`src/rtl/cpu_pkg.sv`:
```
// Shared definitions for the performance-counter unit: CSR map, counter
// indices and run/halt state encoding.
package cpu_pkg;

  localparam logic [11:0] CSR_CYCLE    = 12'hC00;
  localparam logic [11:0] CSR_CYCLEH   = 12'hC80;
  localparam logic [11:0] CSR_INSTRET  = 12'hC02;
  localparam logic [11:0] CSR_INSTRETH = 12'hC82;
  localparam logic [11:0] CSR_STALL    = 12'hC03;
  localparam logic [11:0] CSR_STALLH   = 12'hC83;
  localparam logic [11:0] CSR_FLUSH    = 12'hC04;
  localparam logic [11:0] CSR_FLUSHH   = 12'hC84;

  localparam int NUM_CNT     = 4;
  localparam int IDX_CYCLE   = 0;
  localparam int IDX_INSTRET = 1;
  localparam int IDX_STALL   = 2;
  localparam int IDX_FLUSH   = 3;

  typedef enum logic [1:0] {
    IDLE   = 2'd0,
    RUN    = 2'd1,
    HALTED = 2'd2
  } perf_state_t;

endpackage

```
`src/rtl/perf_counter_unit_if.sv`:
```
// CSR-style read port of the performance-counter unit.
interface perf_counter_unit_if;
  logic        csr_rd_en;
  logic [11:0] csr_addr;
  logic [31:0] csr_rd_data;
  logic        csr_rd_valid;
  logic        csr_rd_err;

  modport master (
    output csr_rd_en, csr_addr,
    input  csr_rd_data, csr_rd_valid, csr_rd_err
  );

  modport slave (
    input  csr_rd_en, csr_addr,
    output csr_rd_data, csr_rd_valid, csr_rd_err
  );
endinterface

```
`src/rtl/perf_counter.sv`:
```
// CNT_W-bit wrapping event counter; synchronous clear beats increment.
module perf_counter #(
  parameter int CNT_W = 64
) (
  input  logic             clk,
  input  logic             reset,
  input  logic             en,
  input  logic             inc,
  input  logic             clr,
  output logic [CNT_W-1:0] count
);

  logic [CNT_W-1:0] cnt_q, cnt_d;

  // NOTE: every variable driven here gets its default first, so no path leaves it unassigned and no latch is inferred.
  always_comb begin
    cnt_d = cnt_q;
    if (clr) begin
      cnt_d = '0;
    end else if (en && inc) begin
      cnt_d = cnt_q + CNT_W'(1);
    end
  end

  // NOTE: state registers use non-blocking assignments so all flops update together on the edge.
  always_ff @(posedge clk or posedge reset) begin
    if (reset) begin
      cnt_q <= '0;
    end else begin
      cnt_q <= cnt_d;
    end
  end

  assign count = cnt_q;

endmodule

```
`src/rtl/perf_counter_unit.sv`:
```
// Cycle/instret/stall/flush counters gated by a run/halt FSM, with a
// registered CSR read port giving coherent 64-bit reads via shadows.
module perf_counter_unit
  import cpu_pkg::*;
#(
  parameter int CNT_W     = 64,
  parameter bit HALT_HOLD = 1'b1
) (
  input  logic             clk,
  input  logic             reset,
  input  logic             start,
  input  logic             halt,
  input  logic             clear,
  input  logic             retire,
  input  logic             stall,
  input  logic             flush,
  perf_counter_unit_if.slave csr,
  output logic [CNT_W-1:0] cycles,
  output logic [CNT_W-1:0] instret,
  output logic             running
);

  perf_state_t        state_q, state_d;
  logic               running_q;
  logic               count_en;
  logic [CNT_W-1:0]   cnt       [NUM_CNT];
  logic [63:0]        cnt_w     [NUM_CNT];
  logic [31:0]        shadow_hi_q [NUM_CNT];
  logic [NUM_CNT-1:0] capture;
  logic [31:0]        rd_data_d, rd_data_q;
  logic               rd_err_d, rd_err_q, rd_valid_q;

  always_comb begin
    state_d = state_q;
    if (clear) begin
      state_d = IDLE;
    end else begin
      case (state_q)
        IDLE:    if (start) state_d = RUN;
        RUN:     if (halt)  state_d = HALTED;
        HALTED:  if (!HALT_HOLD && start) state_d = RUN;
        default: state_d = IDLE;
      endcase
    end
  end

  always_ff @(posedge clk or posedge reset) begin
    if (reset) begin
      state_q   <= IDLE;
      running_q <= 1'b0;
    end else begin
      state_q   <= state_d;
      running_q <= (state_d == RUN);
    end
  end

  // The halt cycle itself is still a RUN cycle and is counted.
  assign count_en = (state_q == RUN);

  perf_counter #(.CNT_W(CNT_W)) u_cycles (
    .clk(clk), .reset(reset), .en(count_en), .inc(1'b1),
    .clr(clear), .count(cnt[IDX_CYCLE])
  );
  perf_counter #(.CNT_W(CNT_W)) u_instret (
    .clk(clk), .reset(reset), .en(count_en), .inc(retire),
    .clr(clear), .count(cnt[IDX_INSTRET])
  );
  perf_counter #(.CNT_W(CNT_W)) u_stalls (
    .clk(clk), .reset(reset), .en(count_en), .inc(stall),
    .clr(clear), .count(cnt[IDX_STALL])
  );
  perf_counter #(.CNT_W(CNT_W)) u_flushes (
    .clk(clk), .reset(reset), .en(count_en), .inc(flush),
    .clr(clear), .count(cnt[IDX_FLUSH])
  );

  always_comb begin
    for (int i = 0; i < NUM_CNT; i++) begin
      cnt_w[i] = 64'(cnt[i]);
    end
  end

  always_comb begin
    rd_data_d = '0;
    rd_err_d  = 1'b0;
    capture   = '0;
    if (csr.csr_rd_en) begin
      case (csr.csr_addr)
        CSR_CYCLE:    begin rd_data_d = cnt_w[IDX_CYCLE][31:0];   capture[IDX_CYCLE]   = 1'b1; end
        CSR_INSTRET:  begin rd_data_d = cnt_w[IDX_INSTRET][31:0]; capture[IDX_INSTRET] = 1'b1; end
        CSR_STALL:    begin rd_data_d = cnt_w[IDX_STALL][31:0];   capture[IDX_STALL]   = 1'b1; end
        CSR_FLUSH:    begin rd_data_d = cnt_w[IDX_FLUSH][31:0];   capture[IDX_FLUSH]   = 1'b1; end
        CSR_CYCLEH:   rd_data_d = shadow_hi_q[IDX_CYCLE];
        CSR_INSTRETH: rd_data_d = shadow_hi_q[IDX_INSTRET];
        CSR_STALLH:   rd_data_d = shadow_hi_q[IDX_STALL];
        CSR_FLUSHH:   rd_data_d = shadow_hi_q[IDX_FLUSH];
        default:      rd_err_d  = 1'b1;
      endcase
    end
  end

  // Only the upper half of a shadow is ever returned, so only it is kept.
  // NOTE: the shadow array is small register state that software observes, so it is reset explicitly rather than left unknown like a RAM.
  always_ff @(posedge clk or posedge reset) begin
    if (reset) begin
      for (int i = 0; i < NUM_CNT; i++) shadow_hi_q[i] <= '0;
      rd_data_q  <= '0;
      rd_valid_q <= 1'b0;
      rd_err_q   <= 1'b0;
    end else begin
      for (int i = 0; i < NUM_CNT; i++) begin
        if (clear) begin
          shadow_hi_q[i] <= '0;
        end else if (capture[i]) begin
          shadow_hi_q[i] <= cnt_w[i][63:32];
        end
      end
      rd_data_q  <= rd_data_d;
      rd_valid_q <= csr.csr_rd_en;
      rd_err_q   <= rd_err_d;
    end
  end

  assign csr.csr_rd_data  = rd_data_q;
  assign csr.csr_rd_valid = rd_valid_q;
  assign csr.csr_rd_err   = rd_err_q;
  assign cycles           = cnt[IDX_CYCLE];
  assign instret          = cnt[IDX_INSTRET];
  assign running          = running_q;

endmodule

```
`src/flat_wrapper.sv`:
```
// flat-port wrapper written by rule: the top's interface ports become plain ports
module perf_counter_unit_flat import cpu_pkg::*;
#(
  parameter int CNT_W     = 64,
  parameter bit HALT_HOLD = 1'b1
)
  (clk, reset, start, halt, clear, retire, stall, flush, cycles, instret, running, csr_csr_rd_en, csr_csr_addr, csr_csr_rd_data, csr_csr_rd_valid, csr_csr_rd_err);
  perf_counter_unit_if csr_i ();
  input  logic clk;
  input  logic reset;
  input  logic start;
  input  logic halt;
  input  logic clear;
  input  logic retire;
  input  logic stall;
  input  logic flush;
  output logic [CNT_W-1:0] cycles;
  output logic [CNT_W-1:0] instret;
  output logic running;
  input wire logic [$bits(csr_i.csr_rd_en)-1:0] csr_csr_rd_en;
  input wire logic [$bits(csr_i.csr_addr)-1:0] csr_csr_addr;
  output wire logic [$bits(csr_i.csr_rd_data)-1:0] csr_csr_rd_data;
  output wire logic [$bits(csr_i.csr_rd_valid)-1:0] csr_csr_rd_valid;
  output wire logic [$bits(csr_i.csr_rd_err)-1:0] csr_csr_rd_err;
  assign csr_i.csr_rd_en = csr_csr_rd_en;
  assign csr_i.csr_addr = csr_csr_addr;
  assign csr_csr_rd_data = csr_i.csr_rd_data;
  assign csr_csr_rd_valid = csr_i.csr_rd_valid;
  assign csr_csr_rd_err = csr_i.csr_rd_err;
  perf_counter_unit #(.CNT_W(CNT_W), .HALT_HOLD(HALT_HOLD)) u_core (.clk(clk), .reset(reset), .start(start), .halt(halt), .clear(clear), .retire(retire), .stall(stall), .flush(flush), .csr(csr_i), .cycles(cycles), .instret(instret), .running(running));
endmodule
```
`config.mk`:
```
export PLATFORM = ihp-sg13g2
export DESIGN_NAME = perf_counter_unit_flat
export DESIGN_NICKNAME = d
export VERILOG_FILES = /design/src/rtl/cpu_pkg.sv /design/src/rtl/perf_counter_unit_if.sv /design/src/rtl/perf_counter.sv /design/src/rtl/perf_counter_unit.sv /design/src/flat_wrapper.sv
export SDC_FILE = /design/constraint.sdc
export NUM_CORES = 1
export LEC_CHECK = 0
export BUFFER_PORTS_ARGS = -buffer_cell sg13g2_buf_1
export CAP_MARGIN = 10
export CORE_MARGIN = 20
export CORE_UTILIZATION = 35
export CTS_CLUSTER_SIZE = 7
export DETAILED_ROUTE_END_ITERATION = 12
export GPL_ROUTABILITY_DRIVEN = 0
export HOLD_SLACK_MARGIN = 0.1
export SLEW_MARGIN = 20
export SYNTH_ARGS = -nofsm -noshare
export SYNTH_HDL_FRONTEND = slang
export SYNTH_SLANG_ARGS = --single-unit
```
`constraint.sdc`:
```
create_clock -name clk -period 20.8 [get_ports clk]
set_input_delay 4.16 -clock clk [delete_from_list [all_inputs] [get_ports clk]]
set_output_delay 4.16 -clock clk [all_outputs]
set_load 0.01 [all_outputs]
```
# == Word-level counts from Yosys, hierarchy flattened ==
# Index checks and enable logic that the tools add are counted.
# word_totals
register_bits,421
input_bits,21
out_inout_bits,163
# op_classes
add_sub_neg,4
eq_ne,11
n_mux,29
reduce_logical,13
# ops
op,count
two-way mux 64 bit,8
two-way mux 32 bit,9
"adder 64 x 1 -> 64 bit, second input constant",4
case mux 32 bit (8 select lines),1
"equality test 12 bit, second input constant",8
nonzero test 2 bit,8
OR reduction 8 bit,1
two-way mux 1 bit,6
two-way mux 2 bit,3
case mux 2 bit (3 select lines),1
"equality test 2 x 1 -> 1 bit, second input constant",2
two-way mux 4 bit,1
logical AND 1 bit,3
"equality test 2 bit, second input constant",1
zero test 2 bit,1

# == Longest topological paths before layout ==
# depth
ltp_word,5
mapped_depth,10
depth_no_buf,5

# == By module ==
# A second synthesis with hierarchy kept.
# hier_totals
hier_cells,2367
area_unflattened_um2,41819.5
# modules_own_cells
mod,instances,cells_per_inst,area_each_um2,seq_area_each_um2
perf_counter,4,366,6283.3,3135.3
perf_counter_unit,1,903,16686.4,8034.2

# == Worst setup path before layout ==
# No wires, ideal clock.
# synth_timing
path_type,input to register
from,input stall
to,"register u_core.u_stalls.cnt_q[42], in the netlist u_core.u_stalls.count[42]"
arrival_ns,5.195
setup_slack_ns,15.483
cell_stages,8
path_buffers,3
cell_sequence,nand4_1 > buf_2 > nor4_2 > nand3_1 > buf_2 > buf_8 > nor4_1 > mux2_1
# synth_via
elab_chain_cells,2
# synth_lines
element,line_no,source
"start, declared",flat_wrapper.sv:15,input logic stall;
logical AND 1 bit,perf_counter.sv:20,end else if (en && inc) begin
nonzero test 2 bit (no source line),-,
"end signal, assigned",perf_counter.sv:30,cnt_q <= cnt_d;
"end, declared",perf_counter.sv:13,"logic [CNT_W-1:0] cnt_q, cnt_d;"
# Every way passes these cells.
# A chain may end at the register's enable or synchronous reset.

# == Final worst setup path ==
# layout_timing
from,input csr_csr_addr[6]
to,register u_core.shadow_hi_q[71] (netlist name)
# layout_via
elab_chain_cells,4
# layout_lines
element,line_no,source
"start, declared",flat_wrapper.sv:21,input wire logic [$bits(csr_i.csr_addr)-1:0] csr_csr_addr;
equality test 12 bit,perf_counter_unit.sv:88,case (csr.csr_addr)
two-way mux 1 bit,perf_counter_unit.sv:88,
two-way mux 4 bit,perf_counter_unit.sv:87,if (csr.csr_rd_en) begin
nonzero test 2 bit (no source line),-,
"end signal, assigned by index",perf_counter_unit.sv:115,shadow_hi_q[i] <= cnt_w[i][63:32];
"end, declared",perf_counter_unit.sv:28,logic [31:0] shadow_hi_q [NUM_CNT];
# Every way passes these cells.

==> flow_summary.json <==
{
  "cts_buffer_depth": 3,
  "rr_worst_depth": 9,
  "netlist_instances": 2697,
  "seq_area_frac_synth": 0.4779,
  "post_dp_cell_area_sq_mm": 0.04190,
  "status": "finished with violations",
  "reg2reg_setup_slack_ns": 18.30,
  "max_slew.worst_pin.slew_ns": 0.7536,
  "cts.htree.levels": 4,
  "drv_fanout": 1,
  "grt-ovfl-total": 0,
  "die-width_um": 390.7,
  "hold_end": "u_core.shadow_hi_q[13]$_DFFE_PP0P_",
  "io_buffers": 183,
  "core_sq_mm": 0.1219,
  "ys.flop_type": "dfrbpq_1",
  "critical_path_class": "in2reg",
  "combPwrFrac": 0.022,
  "fin_area_sq_mm": 0.04557,
  "switching_share": 0.1510,
  "cts_hold_buf": 0,
  "cts_tree": "done",
  "drive_gt1_frac": 0.03934,
  "dp_hpwl_um": 75840,
  "setup_viol_count_final": 0,
  "avgViaCountPerCell": 6.619,
  "grt_pass1_vias": 18530,
  "path_cells": "buf_1 -> nor4_2 -> nand4_1 -> nor4_1 -> buf_1 -> buf_1 -> buf_1 -> nand2_1 -> o21ai_1",
  "drt_iter0_markers": 1016,
  "clkPwrFrac": 0.422,
  "crit_top_cell": "buf_1",
  "post-cts-setup-buffers": 0,
  "routedWlPerCell_um": 34.94,
  "drc": 0,
  "synth.avg_cell_area_sq_um": 15.96,
  "taps": 0,
  "finalHoldViolCount": 0,
  "crit_required_ns": 20.98,
  "switchingPower_mw": 0.2984,
  "max-cap-violations": 0,
  "yosys_warnings": 1,
  "num_antenna_cells": 0,
  "maxSlewViolCount": 0,
  "period_minus_slack_ns": 6.268,
  "period_share": 0.3013,
  "yosysMostFrequentCell": "dfrbpq_1",
  "grtUsageTotal": 0.07929,
  "critPathLaunch": "csr_csr_addr[6]",
  "worstHoldStart": "u_core.shadow_hi_q[13]$_DFFE_PP0P_",
  "dr.pass1.iters": 5,
  "ioPinCount": 184,
  "drt_wl_total_um": 95030,
  "p_int_mw": 1.673,
  "end_kind": "flop",
  "rr_endpoint": "u_core.u_stalls.count[53]$_DFFE_PP0P_",
  "whs_path_depth": 2,
  "synth.cell_area_sq_mm": 0.04305,
  "cts_buffers": 77,
  "p_leak_nw": 4997,
  "clk_pin_slew_ns": 0.02,
  "cp-start-kind": "input port",
  "ys_types": 37,
  "grt_max_degree": 17,
  "die_area_sq_mm": 0.1527,
  "ant_nets": 0,
  "tns_ns": 0,
  "crit_slowest_cell": "nor4_1",
  "synth-seq-cells": 420,
  "vdd_drop_max_mv": 0.7628,
  "arrival_ns": 6.45,
  "max_stage_delay_ns": 0.70,
  "synth.area.top_cells": "dfrbpq_1 (48%), mux2_1 (6.1%), buf_1 (5.7%)",
  "clock-root-buffer": "buf_16",
  "num_vias": 18000,
  "holdCritPathClass": "reg2reg",
  "r2r_start": "u_core.state_q[0]$_DFF_PP0_",
  "worstPathMaxFanout": 8,
  "yosys.area.top_type": "dfrbpq_1",
  "start_util": 0.3533,
  "grt_pass1_wl_um": 141000,
  "finalClockSkew_ns": 0.01112,
  "die_h_um": 390.7,
  "powerDensity_mw_per_mm2": 43.36,
  "synth_common_cells": "dfrbpq_1 (420), buf_1 (341), nor2_1 (266), nand2_1 (191), inv_1 (162)",
  "cts_resized": 0,
  "violations": "fanout limit",
  "fin_nets": 2739,
  "core.rowCount": 92,
  "insertion_delay_ns": 0.32,
  "seqPwrFrac": 0.555,
  "max_clock_freq_ghz": 0.1595,
  "syn_to_final_growth_pct": 5.854,
  "rsz0062_at_grt": "false",
  "antenna_found_initial": 0,
  "synth_nets": 2718,
  "netlist.area_leader.share": 0.4779,
  "whs_ns": 0.2943,
  "slew_headroom": 0.6995,
  "cts_num_sinks": 420
}
==> layout by cell type (no fill, tap or decap), types with 5 or more instances in the layout <==
cell / n
xnor2_1: 27
nor2_1: 266
or3_1: 48
inv_1: 162
buf_16: 81
nor4_1: 46
a21oi_1: 89
nor4_2: 17
or2_1: 8
nand2b_1: 5
a22oi_1: 52
nor3_1: 89
and2_1: 63
mux2_1: 145
o21ai_1: 156
or4_1: 5
nor2b_1: 84
mux4_1: 12
and4_1: 20
and3_1: 11
a21o_1: 31
buf_1: 432
a221oi_1: 28
nand2_1: 191
nand4_1: 80
nand3_1: 70
dfrbpq_1: 420
xor2_1: 70
==> logic make-up (layout without fill, tap and decap cells) <==
logic type | after synthesis | after routing | synth area share
xor gates and xnor gates | 97 | 97 | 0.03270
DFF | 420 | 420 | 0.4779
muxes | 157 | 157 | 0.07173
and+or+nand+nor | 1014 | 1014 | 0.2139
AOI/OAI and AO/OA | 357 | 357 | 0.08365
buffers and inverters | 652 | 675 | 0.1201
==> metrics by stage <==
stage	power [mW]	setup WS [ns]	cells	utilization
finish	1.976	14.53	2720	0.3740
global route	2.009	14.49	2720	0.3740
CTS	1.973	14.69	2720	0.3740
detailed placement	1.149	14.27	2639	0.3439
global placement	1.149	14.42	2639	0.3439
floorplan	1.159	9.370	2697	-
==> how the worst max path moves through the flow <==
stage | endpoint | slack, ns | cells past startpoint
finish | u_core.shadow_hi_q[71]$_DFFE_PP0P_ | 14.53 | 9
floorplan | u_core.csr.csr_rd_data[0]$_DFF_PP0_ | 9.37 | 1
global route | u_core.shadow_hi_q[83]$_DFFE_PP0P_ | 14.49 | 9
CTS | u_core.shadow_hi_q[71]$_DFFE_PP0P_ | 14.69 | 9
detailed placement | u_core.shadow_hi_q[83]$_DFFE_PP0P_ | 14.27 | 9
global placement | u_core.u_stalls.count[53]$_DFFE_PP0P_ | 14.42 | 10
==> per-layer routing <==
metal | vias up | track usage | routed length [um]
Metal1 | 9224 | - | -
Metal2 | 8401 | 0.1722 | 43880
Metal3 | 368 | 0.1466 | 48960
Metal4 | 11 | 0.0001639 | 2095
Metal5 | - | 0 | 86
==> flip-flops by register name (all words and copies together) (netlist names) <==
name                     cells
u_core.csr.csr_rd_data      32
u_core.csr.csr_rd_err        1
u_core.csr.csr_rd_valid      1
u_core.shadow_hi_q         128
u_core.state_q               2
u_core.u_cycles.count       64
u_core.u_flushes.count      64
u_core.u_instret.count      64
u_core.u_stalls.count       64
==> worst max-delay path: cells and delay by family <==
kind            cells  cell delay [ns]
buf+inv             4             0.69
compound gates      1             0.05
simple gates        4             1.55
==> power by group through the flow <==
stage | clock, mW | combinational [mW] | sequential (mW)
finish | 0.835 | 0.0438 | 1.10
detailed placement | 0 | 0.0433 | 1.11
CTS | 0.832 | 0.0435 | 1.10
floorplan | 0 | 0.0320 | 1.13
global placement | 0 | 0.0428 | 1.11
global route | 0.864 | 0.0479 | 1.10
==> area by class of cell <==
cell class / count / area [sq um]
Sequential cell: 420 / 20580
Multi-Input combinational cell: 1625 / 17310
Inverter: 162 / 881.8
Timing Repair Buffer: 432 / 3135
Fill cell: 7562 / 76280
Clock buffer: 81 / 3674
Note: power is estimated with default switching activity, not from simulation.
